`config.mk`:
```
export PLATFORM = ihp-sg13g2
export DESIGN_NAME = uart_rs232_tx
export DESIGN_NICKNAME = d
export VERILOG_FILES = /design/src/rtl/uart_rs232_tx.sv
export SDC_FILE = /design/constraint.sdc
export NUM_CORES = 1
export LEC_CHECK = 0
export BUFFER_PORTS_ARGS = -buffer_cell sg13g2_buf_2
export CAP_MARGIN = 10
export CORE_AREA = 20 20 83 86
export DETAILED_ROUTE_END_ITERATION = 10
export DIE_AREA = 0 0 103 106
export HOLD_SLACK_MARGIN = 0.1
export PLACE_DENSITY_LB_ADDON = 0.12
export SLEW_MARGIN = 20
export SYNTH_ARGS = -nofsm -noshare
export SYNTH_HDL_FRONTEND = slang
export SYNTH_SLANG_ARGS = --single-unit
export TNS_END_PERCENT = 10
```
`constraint.sdc`:
```
create_clock -name Clk -period 2.7 [get_ports Clk]
set_input_delay 0.54 -clock Clk [delete_from_list [all_inputs] [get_ports Clk]]
set_output_delay 0.54 -clock Clk [all_outputs]
set_load 0.005 [all_outputs]
```
`src/rtl/uart_rs232_tx.sv`:
```
// RS-232 UART transmitter: start bit, 5..8 data bits LSB first, optional parity, 1 or 2 stop bits.
// Bit timing comes from an external oversampling Tick; define UART_TX_PARITY_EN to add the parity bit.
module uart_rs232_tx #(
  parameter int OVERSAMPLE = 16,
  parameter int STOP_BITS  = 1
) (
  input  logic       Clk,
  input  logic       Rst_n,
  input  logic       Tick,
  input  logic       TxEn,
  input  logic       TxStart,
  input  logic [7:0] TxData,
  input  logic [3:0] NBits,
`ifdef UART_TX_PARITY_EN
  input  logic       ParityOdd,
`endif
  output logic       Tx,
  output logic       Busy,
  output logic       TxDone
);

  localparam int TW = ($clog2(OVERSAMPLE) > 4) ? $clog2(OVERSAMPLE) : 4;
  localparam logic [TW-1:0] TICK_LAST = TW'(OVERSAMPLE - 1);
  localparam logic [2:0]    STOP_LAST = 3'(STOP_BITS - 1);

  typedef enum logic [2:0] {
    S_IDLE,
    S_START,
    S_DATA,
`ifdef UART_TX_PARITY_EN
    S_PARITY,
`endif
    S_STOP
  } state_e;

  state_e        state_q, state_d;
  logic [TW-1:0] tick_q, tick_d;
  logic [2:0]    bit_q, bit_d;       // data bit index, reused as stop bit index
  logic [2:0]    last_q, last_d;     // index of the last data bit (NBits-1)
  logic [7:0]    shreg_q, shreg_d;
  logic          done_q, done_d;
`ifdef UART_TX_PARITY_EN
  logic          par_q, par_d;
`endif

  logic       bit_end;
  logic [3:0] nb_m1;
  logic [2:0] nb_last;

  assign bit_end = Tick && (tick_q == TICK_LAST);
  assign nb_m1   = NBits - 4'd1;
  // Out-of-range widths fall back to a full byte.
  assign nb_last = (NBits >= 4'd5 && NBits <= 4'd8) ? nb_m1[2:0] : 3'd7;

  // NOTE: state registers use non-blocking assignments so every flop samples pre-edge values.
  always_ff @(posedge Clk or negedge Rst_n) begin
    if (!Rst_n) begin
      state_q <= S_IDLE;
      tick_q  <= '0;
      bit_q   <= '0;
      last_q  <= 3'd7;
      shreg_q <= '0;
      done_q  <= 1'b0;
`ifdef UART_TX_PARITY_EN
      par_q   <= 1'b0;
`endif
    end else begin
      state_q <= state_d;
      tick_q  <= tick_d;
      bit_q   <= bit_d;
      last_q  <= last_d;
      shreg_q <= shreg_d;
      done_q  <= done_d;
`ifdef UART_TX_PARITY_EN
      par_q   <= par_d;
`endif
    end
  end

  always_comb begin
    // NOTE: every next-state signal gets a default first so no latch can be inferred.
    state_d = state_q;
    tick_d  = tick_q;
    bit_d   = bit_q;
    last_d  = last_q;
    shreg_d = shreg_q;
    done_d  = 1'b0;
`ifdef UART_TX_PARITY_EN
    par_d   = par_q;
`endif

    if (state_q != S_IDLE && Tick) begin
      tick_d = bit_end ? '0 : tick_q + 1'b1;
    end

    unique case (state_q)
      S_IDLE: begin
        if (TxEn && TxStart) begin
          state_d = S_START;
          tick_d  = '0;
          bit_d   = '0;
          last_d  = nb_last;
          shreg_d = TxData;
`ifdef UART_TX_PARITY_EN
          par_d   = (^(TxData & (8'hFF >> (3'd7 - nb_last)))) ^ ParityOdd;
`endif
        end
      end
      S_START: begin
        if (bit_end) state_d = S_DATA;
      end
      S_DATA: begin
        if (bit_end) begin
          shreg_d = {1'b0, shreg_q[7:1]};
          if (bit_q == last_q) begin
            bit_d = '0;
`ifdef UART_TX_PARITY_EN
            state_d = S_PARITY;
`else
            state_d = S_STOP;
`endif
          end else begin
            bit_d = bit_q + 3'd1;
          end
        end
      end
`ifdef UART_TX_PARITY_EN
      S_PARITY: begin
        if (bit_end) state_d = S_STOP;
      end
`endif
      S_STOP: begin
        if (bit_end) begin
          if (bit_q == STOP_LAST) begin
            state_d = S_IDLE;
            bit_d   = '0;
            done_d  = 1'b1;
          end else begin
            bit_d = bit_q + 3'd1;
          end
        end
      end
      default: state_d = S_IDLE;
    endcase
  end

  // Tx decodes straight from state so an async reset forces the line high immediately.
  always_comb begin
    Tx = 1'b1;
    unique case (state_q)
      S_START:  Tx = 1'b0;
      S_DATA:   Tx = shreg_q[0];
`ifdef UART_TX_PARITY_EN
      S_PARITY: Tx = par_q;
`endif
      default:  Tx = 1'b1;
    endcase
    Busy   = (state_q != S_IDLE);
    TxDone = done_q;
  end

endmodule

```
==> parameters.txt, run 1 <==
Parameter                              Value

Logic synthesis
  Seq/Total Area, Yosys    52.0%
  Post-synthesis cell area    1880 µm²
  Syn avg cell area    19.0 µm²
  Syn_nets    116
  Distinct cells, synth    25
  Yosys reg bits    20
  Yosys synthesis warning count    1
  Count of mapped cells out of synthesis    99

Clock tree
  CTS Sinks    20
  Number of cells upsized or downsized after cts    0
  Maximum count of clock buffers along a single path    2
  CTS tree    built
  # Post-CTS Setup Buffers    0
  Number of buffers added by the clock tree synthesis step    5
  Clock H-tree levels    2
  Clock-pin slew reported for the worst setup and hold paths after clock tree synthesis    0.05 ns
  # hold bufs at CTS    0
  Clock latency of the later-clocked register in the worst-skew pair    0.19 ns
  Root Buffer    sg13g2_buf_2

Worst setup path
  Peak per-stage delay on the critical path    0.21 ns
  Setup slack of the worst register-to-register path    1.43 ns
  Class of the most critical setup path    reg2out
  Critical path depth    5
  Sort of element at the end of the critical path    primary output
  Count of buffering cells on the critical path with inverters included    2
  WP data required    2.16 ns
  Endpoint of the lowest-slack register-to-register path    shreg_q[5]$_DFFE_PN0P_
  Launch instance of the worst register-to-register path    state_q[0]$_DFFE_PN0P_
  Worst R2R Path Depth    5
  Worst setup SP type    register
  Top Family by Delay on Critical Path    buffers and inverters
  Arrival time worst endpoint    0.89 ns
  Crit-path cells    buf_1 > nand2b_1 > nor2_1 > a21oi_1 > buf_2
  Maximum fanout along the worst path    8
  Slowest cell on the critical path    sg13g2_dfrbpq_1

Power
  Peak supply drop    2.17 mV
  Power per standard cell area    373 nW/µm²
  Lkg Pwr    114 nW
  Tot Pwr    0.776 mW

Global routing
  Largest net degree at the start of global routing    9
  Number of antenna violations at the first check in global routing    0
  Total routing resource utilization after global routing    4.35%
  Wire length of the first global-routing pass    5.03 mm
  Residual overflow from global routing    0
  Vias in the first global route    793

Floorplanning
  Die outline width    103 µm
  Overall die area    10900 µm²
  Site row count    16
  Core area    3770 µm²
  Initial core utilization    49.9%
  I/O pins    20
  Die Y-Extent    106 µm
  Tapcells inserted    0

Detailed routing
  DRT Wirelength    2.88 mm
  DRC violation count after routing    0
  Total iterations of the first detailed-routing run    4
  Post-detailed-route wirelength per cell    23.0 µm
  Vias per cell    6.07
  Count of routing violations after the opening detailed-route iteration    72
  Total via count after detailed routing    759
  Number of antenna-violating nets in the routed design    0

STA
  Worst slew margin    90.1%
  Period minus WS final    1.43 ns
  Total negative setup slack    0 ns
  RSZ-0062 raised after global routing    no
  Actual slew at the worst max-slew pin    0.249 ns
  Number of max-fanout violations in the final report    0
  Final setup violating endpoints    0
  Count of endpoints failing hold in the final timing report    0
  Maximum frequency from static timing analysis    0.702 GHz
  Fin. max-slew vios    0
  Portion of the clock cycle consumed by the worst path in the final layout    52.8%
  Final setup skew    0.00303 ns

Final layout
  # diodes    0
  Area Overhead vs Synth    10.3%
  Net count reported at finish    144
  Ratio of cells with drive above 1 in the final layout    22.4%

Placement
  Port bufs    19
  Final GP Congestion    0.482
  Sum of net half-perimeters after detailed placement    2.32 mm

Hold path
  Worst hold path class    reg2reg
  Hold Crit Start    last_q[0]$_DFFE_PN1P_
  Hold path depth    2
  Worst-case hold path end point    last_q[0]$_DFFE_PN1P_

Run
  Max-cap violations    0

Run status
  Result of the run    finished, final reports clean
area by class of cell:
class | instances | area (µm²)
fillers | 214 | 1700
flip-flops and latches | 20 | 980
multi-input cells | 72 | 824
repair buffers | 23 | 201
clock buffers | 5 | 45.4
inverters | 5 | 27.2
per-layer routing:
metal   wire length [µm]  part of all wire [%]  vias to the layer above  track usage, %
Metal5                 0                     0                        -               0
Metal2              1470                    51                      339            11.4
Metal3              1350                    47                       11            6.71
Metal1                 -                     -                      409               -
Metal4                58                   2.0                        0               0
worst max path at each step:
| stage | startpoint | slack [ns] | end |
|---|---|---|---|
| finish | state_q[0]$_DFFE_PN0P_ | 1.27 | Tx |
| global route | state_q[0]$_DFFE_PN0P_ | 1.16 | Tx |
| CTS | state_q[0]$_DFFE_PN0P_ | 1.26 | Tx |
| detailed placement | Tick | 1.19 | shreg_q[5]$_DFFE_PN0P_ |
| global placement | Tick | 1.24 | shreg_q[3]$_DFFE_PN0P_ |
| floorplan | Tick | 1.39 | shreg_q[6]$_DFFE_PN0P_ |
stage by stage:
stage                     util [%]  hold slack, ns  area, µm²  setup slack, ns  cells
after floorplan                  -           0.272       1880             1.39     99
after global placement        53.8           0.283       2030             1.24    120
after detailed placement      53.8           0.286       2030             1.19    120
after CTS                     55.0           0.301       2080             1.26    125
after global routing          55.0           0.328       2080             1.16    125
final                         55.0           0.300       2080             1.27    125
layout by cell type (no fill, tap or decap):
cell	instances
sg13g2_a21oi_1	5
sg13g2_a22oi_1	1
sg13g2_nor3_1	2
sg13g2_dfrbpq_1	20
sg13g2_inv_1	5
sg13g2_a21o_1	2
sg13g2_nand4_1	1
sg13g2_or3_2	2
sg13g2_buf_1	4
sg13g2_a221oi_1	1
sg13g2_nand2_1	11
sg13g2_and2_1	3
sg13g2_nand3_1	1
sg13g2_and3_1	2
sg13g2_buf_2	24
sg13g2_nor2_2	2
sg13g2_nand2b_1	1
sg13g2_nor2_1	7
sg13g2_nor4_1	1
sg13g2_nand3b_1	1
sg13g2_mux2_1	14
sg13g2_nor2b_1	1
sg13g2_o21ai_1	8
sg13g2_xnor2_1	3
sg13g2_xor2_1	3
where the power goes:
part | total [mW] | switching, mW | internal [mW]
Clock | 0.0925 | 0.0557 | 0.0367
Sequential | 0.545 | 0.0395 | 0.506
Combinational | 0.138 | 0.0590 | 0.0791
Total | 0.776 | 0.154 | 0.621
synth_stat cells, drive strengths merged:
library cell  count  area (µm²)
nand4             1        10.9
a22oi             1        10.8
nand2b            1        9.07
nand2            11        79.8
and3              2        25.4
nand3b            1        12.7
nor2b             1        9.07
nand3             1        9.07
nor3              2        18.1
inv               5        27.2
mux2             14         254
and2              3        27.2
a21o              2        25.4
nor4              1        10.9
a221oi            1        14.5
xnor2             3        43.5
a21oi             5        45.4
or3               2        29.0
nor2              9        72.6
dfrbpq           20         980
xor2              3        43.5
buf               2        52.6
o21ai             8        72.6
sequential cells by signal, summed over array words and instances, names as in the netlist:
register,count
state_q,2
last_q,2
TxDone,1
shreg_q,8
bit_q,3
tick_q,4
cell families (layout without fill, tap and decap cells):
logic type	Yosys count	after routing	share of synthesized area (%)
xor+xnor	6	6	4.62
buf+inv	7	33	4.24
flops	20	20	52.0
simple gates	35	35	16.7
mux	14	14	13.5
compound gates	17	17	8.96
worst register-to-register path: cells and delay by family, from the launching register on:
family	cells	stage delay [ns]
compound gates	1	0.20
buf+inv	1	0.16
flops	1	0.20
mux	1	0.21
simple gates	2	0.39
Power figures use the tool's default switching activity.
==> run 2: changes to the inputs <==
==> constraint.sdc (replaced) <==
create_clock -name Clk -period 1.4 [get_ports Clk]
set_input_delay 0.28 -clock Clk [delete_from_list [all_inputs] [get_ports Clk]]
set_output_delay 0.28 -clock Clk [all_outputs]
set_load 0.005 [all_outputs]
==> run 2 against run 1 <==
Compared with the run above:
- utilization unchanged
- clock power increased by 110%
- setup slack worse by 1.1 ns
- final cell count unchanged
- global-route usage fell by 0.058 points
- worst hold slack worse by 0.047 ns
- largest power group unchanged
==> parameters.txt, run 2 (synthesized netlist as in run 1, its figures left out) <==
Parameter                              Value

Run status
  Result of the run    finished, final reports clean

Clock tree
  Clock-pin slew reported for the worst setup and hold paths after clock tree synthesis    0.06 ns (about the same)
  CTS Sinks    20 (unchanged)
  # hold bufs at CTS    0 (unchanged)
  Number of cells upsized or downsized after cts    0 (unchanged)
  Root Buffer    sg13g2_buf_2
  CTS tree    built
  Clock H-tree levels    2 (unchanged)
  Maximum count of clock buffers along a single path    2 (unchanged)
  # Post-CTS Setup Buffers    0 (unchanged)
  Number of buffers added by the clock tree synthesis step    5 (unchanged)
  Clock latency of the later-clocked register in the worst-skew pair    0.19 ns (about the same)

Worst setup path
  WP data required    1.48 ns (-0.68 ns)
  Setup slack of the worst register-to-register path    0.20 ns (-1.23 ns)
  Maximum fanout along the worst path    8 (unchanged)
  Arrival time worst endpoint    1.28 ns (+0.39 ns)
  Top Family by Delay on Critical Path    simple AND/OR/NAND/NOR gates
  Class of the most critical setup path    reg2reg
  Sort of element at the end of the critical path    register
  Peak per-stage delay on the critical path    0.27 ns (+0.06 ns)
  Slowest cell on the critical path    sg13g2_dfrbpq_1
  Worst setup path end    shreg_q[3]$_DFFE_PN0P_
  Crit-path cells    and3_1 > a22oi_1 > nor2_2 > mux2_1
  Worst R2R Path Depth    4 (-1)
  Critical path depth    4 (-1)
  Worst setup SP type    register
  Launch instance of the worst register-to-register path    state_q[1]$_DFFE_PN0P_
  Count of buffering cells on the critical path with inverters included    0 (-2)
  Launching element of the worst setup path    state_q[1]$_DFFE_PN0P_
  Endpoint of the lowest-slack register-to-register path    shreg_q[3]$_DFFE_PN0P_

STA
  Worst slew margin    89.1% (-0.99 points)
  Maximum frequency from static timing analysis    0.831 GHz
  Period minus WS final    1.20 ns
  Actual slew at the worst max-slew pin    0.274 ns (+0.0249 ns)
  Final setup skew    0.00386 ns (+0.000837 ns)
  Final setup violating endpoints    0 (unchanged)
  RSZ-0062 raised after global routing    no
  Final worst hold slack    0.253 ns (-0.0471 ns)
  Number of max-fanout violations in the final report    0 (unchanged)
  Count of endpoints failing hold in the final timing report    0 (unchanged)
  Total negative setup slack    0 ns (unchanged)
  Fin. max-slew vios    0 (unchanged)
  Portion of the clock cycle consumed by the worst path in the final layout    85.9%

Floorplanning
  Overall die area    10900 µm² (unchanged)
  Die Y-Extent    106 µm (unchanged)
  Site row count    16 (unchanged)
  Initial core utilization    49.9% (unchanged)
  I/O pins    20 (unchanged)
  Core area    3770 µm² (unchanged)
  Tapcells inserted    0 (unchanged)
  Die outline width    103 µm (unchanged)

Detailed routing
  Metal4 wire len    9 µm (-84%)
  Vias per cell    6.02 (-0.92%)
  Number of antenna-violating nets in the routed design    0 (unchanged)
  Total iterations of the first detailed-routing run    4 (unchanged)
  DRC violation count after routing    0 (unchanged)
  Post-detailed-route wirelength per cell    24.2 µm (+5.3%)
  DRT Wirelength    3.03 mm (+5.3%)
  Metal3 wire length    1.41 mm (+4.6%)
  Count of routing violations after the opening detailed-route iteration    62 (-14%)
  Total routed wire length on the Metal2 layer    1.61 mm (+9.4%)
  Total via count after detailed routing    752 (-0.92%)

Final layout
  Area Overhead vs Synth    10.3% (unchanged)
  # diodes    0 (unchanged)
  Post-route insts no fill    125 (unchanged)
  Ratio of cells with drive above 1 in the final layout    22.4% (unchanged)
  Commonest non-fill, non-tap cell in the layout    sg13g2_buf_2
  Net count reported at finish    144 (unchanged)
  Most frequent cells in the layout    sg13g2_buf_2, sg13g2_dfrbpq_1, sg13g2_mux2_1
  Max reg flops    8 (unchanged)
  Registers with the most flip-flops    shreg_q x8, tick_q x4, bit_q x3
  Register name with the most flops    shreg_q

Power
  Peak supply drop    5.79 mV (+170%)
  Tot Pwr    1.50 mW (+94%)
  Power per standard cell area    724 nW/µm² (+94%)
  Lkg Pwr    117 nW (+2.4%)

Placement
  Port bufs    19 (unchanged)
  Placed instance count    120 (unchanged)
  Sum of net half-perimeters after detailed placement    2.34 mm (+0.97%)
  Final GP Congestion    0.482 (+0.12%)

Global routing
  Largest net degree at the start of global routing    9 (unchanged)
  Wire length of the first global-routing pass    5.05 mm (+0.44%)
  Total routing resource utilization after global routing    4.30% (-0.058 points)
  Number of antenna violations at the first check in global routing    0 (unchanged)
  Vias in the first global route    842 (+6.2%)
  Residual overflow from global routing    0 (unchanged)

Run
  Max-cap violations    0 (unchanged)

Hold path
  Worst hold path class    in2reg
run 2: cell counts in the layout (fill, tap and decap cells not counted):
No cell type changed its count.
run 2: metal layers:
layer	up-vias	global-route usage [%]	share of wire (%)
Metal1	410	-	-
Metal2	337	10.4	53
Metal3	5	7.24	46
Metal4	0	0	0.30
Metal5	-	0	0
run 2: how the worst min path moves through the flow:
stage	slack (ns)	start	endpoint	cells past startpoint
finish	0.25	TxData[7]	shreg_q[7]$_DFFE_PN0P_	3
CTS	0.25	TxData[7]	shreg_q[7]$_DFFE_PN0P_	3
floorplan	0.27	last_q[0]$_DFFE_PN1P_	last_q[0]$_DFFE_PN1P_	2
detailed placement	0.29	last_q[0]$_DFFE_PN1P_	last_q[0]$_DFFE_PN1P_	2
global placement	0.28	last_q[0]$_DFFE_PN1P_	last_q[0]$_DFFE_PN1P_	2
global route	0.25	TxData[7]	shreg_q[7]$_DFFE_PN0P_	3
run 2: worst register-to-register path: stages (launching register included):
cell	delay, ns
sg13g2_dfrbpq_1	0.27
sg13g2_and3_1	0.18
sg13g2_a22oi_1	0.18
sg13g2_nor2_2	0.25
sg13g2_mux2_1	0.22
run 2: area by class of cell:
cell class / instances / area, µm²
repair buffers: 23 / 201
inverters: 5 / 27.2
fillers: 204 / 1700
multi-input cells: 72 / 824
clock buffers: 5 / 45.4
flip-flops and latches: 20 / 980
run 2: power breakdown:
group          internal, mW  switching [mW]
Clock                0.0712           0.121
Sequential            0.974          0.0722
Combinational         0.153           0.114
Total                  1.20           0.307
run 2: stage by stage:
step	instance area (µm²)	util, %	setup WS, ns
after floorplan	1880	-	0.350
after global placement	2030	53.8	0.194
after detailed placement	2030	53.8	0.135
after CTS	2080	55.0	0.196
after global routing	2080	55.0	0.101
final	2080	55.0	0.197
==> run 3: changes to the inputs <==
--- a/config.mk
+++ b/config.mk
@@ -5,6 +5,7 @@
 export SDC_FILE = /design/constraint.sdc
 export NUM_CORES = 1
 export LEC_CHECK = 0
+export ABC_AREA = 1
 export BUFFER_PORTS_ARGS = -buffer_cell sg13g2_buf_2
 export CAP_MARGIN = 10
 export CORE_AREA = 20 20 83 86
==> run 3 against run 2 <==
Compared with the run above:
- combinational power grew 94%
- register-to-register slack gained 0.08 ns
- die area is the same
- clock power is essentially flat
- routed wire length grew 5.4%
- total power grew 28%
- sequential share of layout area shrank 2.2 points
- critical endpoint is now shreg_q[6]$_DFFE_PN0P_
==> parameters.txt, run 3 <==
Parameter                              Value

Placement
  Final GP Congestion    0.471 (-2.3%)
  Sum of net half-perimeters after detailed placement    2.60 mm (+11%)
  Placed instance count    162 (+35%)
  Port bufs    19 (unchanged)
  Placed cell area    2130 µm² (+4.9%)

Logic synthesis
  Post-synthesis cell area    1970 µm² (+4.5%)
  Seq/Total Area, Yosys    49.8% (-2.3 points)
  Most instantiated flip-flop cell in the synthesis netlist    sg13g2_dfrbpq_1
  Most numerous cell in the Yosys netlist    sg13g2_nand2_1
  Area fraction of the dominant cell type after synthesis    49.8% (-2.3 points)
  Syn_nets    156 (+34%)
  Most instantiated cells after synthesis    sg13g2_nand2_1, sg13g2_inv_1, sg13g2_dfrbpq_1
  Top cells by area in the synthesized netlist    sg13g2_dfrbpq_1, sg13g2_nand2_1, sg13g2_nor2_1
  Syn avg cell area    14.2 µm² (-26%)
  Yosys reg bits    20 (unchanged)
  Count of mapped cells out of synthesis    139 (+40%)
  Cell accounting for the most synthesized area    sg13g2_dfrbpq_1
  Yosys synthesis warning count    1 (unchanged)
  Distinct cells, synth    18 (-28%)

Floorplanning
  Core area    3770 µm² (unchanged)
  I/O pins    20 (unchanged)
  Site row count    16 (unchanged)
  Tapcells inserted    0 (unchanged)
  Initial core utilization    52.2% (+2.3 points)
  Die outline width    103 µm (unchanged)
  Overall die area    10900 µm² (unchanged)
  Die Y-Extent    106 µm (unchanged)

Hold path
  Hold Crit Start    TxData[7]
  Hold path depth    3 (unchanged)
  Worst hold path class    in2reg
  Worst-case hold path end point    shreg_q[7]$_DFFE_PN0P_

Clock tree
  Clock latency of the later-clocked register in the worst-skew pair    0.19 ns (about the same)
  # Post-CTS Setup Buffers    0 (unchanged)
  Root Buffer    sg13g2_buf_2
  Number of cells upsized or downsized after cts    0 (unchanged)
  CTS Sinks    20 (unchanged)
  Clock-pin slew reported for the worst setup and hold paths after clock tree synthesis    0.06 ns (about the same)
  Number of buffers added by the clock tree synthesis step    5 (unchanged)
  Clock H-tree levels    2 (unchanged)
  # hold bufs at CTS    0 (unchanged)
  Maximum count of clock buffers along a single path    2 (unchanged)
  CTS tree    built

Detailed routing
  DRC violation count after routing    0 (unchanged)
  Count of routing violations after the opening detailed-route iteration    42 (-32%)
  Post-detailed-route wirelength per cell    19.1 µm (-21%)
  Total iterations of the first detailed-routing run    4 (unchanged)
  Total via count after detailed routing    871 (+16%)
  Number of antenna-violating nets in the routed design    0 (unchanged)
  Vias per cell    5.22 (-13%)
  DRT Wirelength    3.19 mm (+5.4%)

Global routing
  Total routing resource utilization after global routing    4.36% (+0.067 points)
  Residual overflow from global routing    0 (unchanged)
  Largest net degree at the start of global routing    9 (unchanged)
  Vias in the first global route    871 (+3.4%)
  Wire length of the first global-routing pass    5.01 mm (-0.85%)
  Number of antenna violations at the first check in global routing    0 (unchanged)

Final layout
  Area Overhead vs Synth    10.6%
  Registers with the most flip-flops    shreg_q x8, tick_q x4, bit_q x3
  Most frequent cells in the layout    sg13g2_nand2_1, sg13g2_buf_2, sg13g2_inv_1
  Max reg flops    8 (unchanged)
  Post-route insts no fill    167 (+34%)
  Post-Layout Inst Area    2180 µm² (+4.8%)
  # diodes    0 (unchanged)
  Register name with the most flops    shreg_q
  Layout fillers    208 (+2.0%)
  Net count reported at finish    186 (+29%)
  Commonest non-fill, non-tap cell in the layout    sg13g2_nand2_1
  Ratio of cells with drive above 1 in the final layout    21.0% (-1.4 points)

STA
  Fin. max-slew vios    0 (unchanged)
  Total negative setup slack    0 ns (unchanged)
  Period minus WS final    1.13 ns (-0.0755 ns)
  Portion of the clock cycle consumed by the worst path in the final layout    80.5% (-5.4 points)
  Maximum frequency from static timing analysis    0.887 GHz (+6.7%)
  RSZ-0062 raised after global routing    no
  Actual slew at the worst max-slew pin    0.212 ns (-0.0622 ns)
  Final worst hold slack    0.257 ns (+0.00388 ns)
  Worst slew margin    91.5% (+2.5 points)
  Final setup violating endpoints    0 (unchanged)
  Number of max-fanout violations in the final report    0 (unchanged)
  Count of endpoints failing hold in the final timing report    0 (unchanged)
  Final setup skew    0.00280 ns (-0.00107 ns)

Power
  Power per standard cell area    884 nW/µm² (+22%)
  Gate power share    26.9% (+9.1 points)
  Register share of total power    63.3% (-6.2 points)
  Lkg Pwr    109 nW (-6.7%)
  Cell internal power dissipation    1.40 mW (+17%)
  Sw power    0.523 mW (+70%)
  Switching part of the total    27.1% (+6.7 points)
  Peak supply drop    11.9 mV (+110%)
  Clock share of power    9.8% (-3.0 points)

Worst setup path
  Arrival time worst endpoint    1.19 ns (-0.09 ns)
  Endpoint of the lowest-slack register-to-register path    shreg_q[6]$_DFFE_PN0P_
  Worst R2R Path Depth    6 (+2)
  Maximum fanout along the worst path    8 (unchanged)
  Sort of element at the end of the critical path    register
  Setup slack of the worst register-to-register path    0.27 ns (+0.08 ns)
  Worst setup SP type    register
  Launch instance of the worst register-to-register path    state_q[0]$_DFFE_PN0P_
  WP data required    1.46 ns (-0.02 ns)
  Class of the most critical setup path    reg2reg

Run
  Max-cap violations    0 (unchanged)

Run status
  Result of the run    finished, final reports clean
==> run 3: worst max-delay path by stage <==
stage                                       from  cells past startpoint                     end
after global routing      state_q[0]$_DFFE_PN0P_                      6  shreg_q[6]$_DFFE_PN0P_
after global placement                      Tick                      8  shreg_q[6]$_DFFE_PN0P_
after floorplan                             Tick                      7  shreg_q[1]$_DFFE_PN0P_
final                     state_q[0]$_DFFE_PN0P_                      6  shreg_q[6]$_DFFE_PN0P_
after CTS                 state_q[0]$_DFFE_PN0P_                      6  shreg_q[6]$_DFFE_PN0P_
after detailed placement                    Tick                      8  shreg_q[4]$_DFFE_PN0P_
==> run 3: layer usage <==
metal | global-route usage (%) | share of wire (%) | wire [µm] | vias up
Metal5 | 0 | 0 | 0 | -
Metal2 | 12.0 | 59 | 1900 | 354
Metal4 | 0 | 0.85 | 27 | 0
Metal1 | - | - | - | 507
Metal3 | 6.35 | 40 | 1270 | 10
==> run 3: kinds of logic after synthesis <==
group / share of synthesized area (%)
and+or+nand+nor: 29.7
buffers and inverters: 9.22
AOI/OAI and AO/OA: 10.6
DFF: 49.8
xor gates and xnor gates: 0.737
==> run 3: area by class of cell <==
cell class / count / area [µm²] / share of cell area, %
Sequential cell: 20 / 980 / 45.0
Multi-Input combinational cell: 94 / 807 / 37.1
Clock buffer: 5 / 45.4 / 2.08
Inverter: 22 / 120 / 5.50
Timing Repair Buffer: 26 / 225 / 10.3
==> run 3: stage by stage <==
stage	total power [mW]	utilization [%]	setup WS [ns]
3_5_place_dp	1.75	56.5	0.280
2_1_floorplan	1.62	-	0.528
6_report	1.93	57.7	0.273
3_3_place_gp	1.74	56.5	0.288
4_1_cts	1.94	57.7	0.263
5_1_grt	2.05	57.7	0.149
==> run 3: critical path, stage by stage, from the launching register on <==
cell and delay [ns]:
sg13g2_dfrbpq_1 0.23, sg13g2_nor2_2 0.11, sg13g2_nand3_1 0.20, sg13g2_nand2_2 0.14, sg13g2_buf_1 0.18, sg13g2_nand2_1 0.08, sg13g2_o21ai_1 0.05
==> run 3: power by group through the flow <==
stage                     Clock [mW]  Sequential [mW]  Combinational [mW]
after floorplan                    0             1.21               0.411
after global placement             0             1.23               0.510
after detailed placement           0             1.23               0.521
final                          0.189             1.22               0.518
after CTS                      0.198             1.22               0.525
after global routing           0.219             1.23               0.595
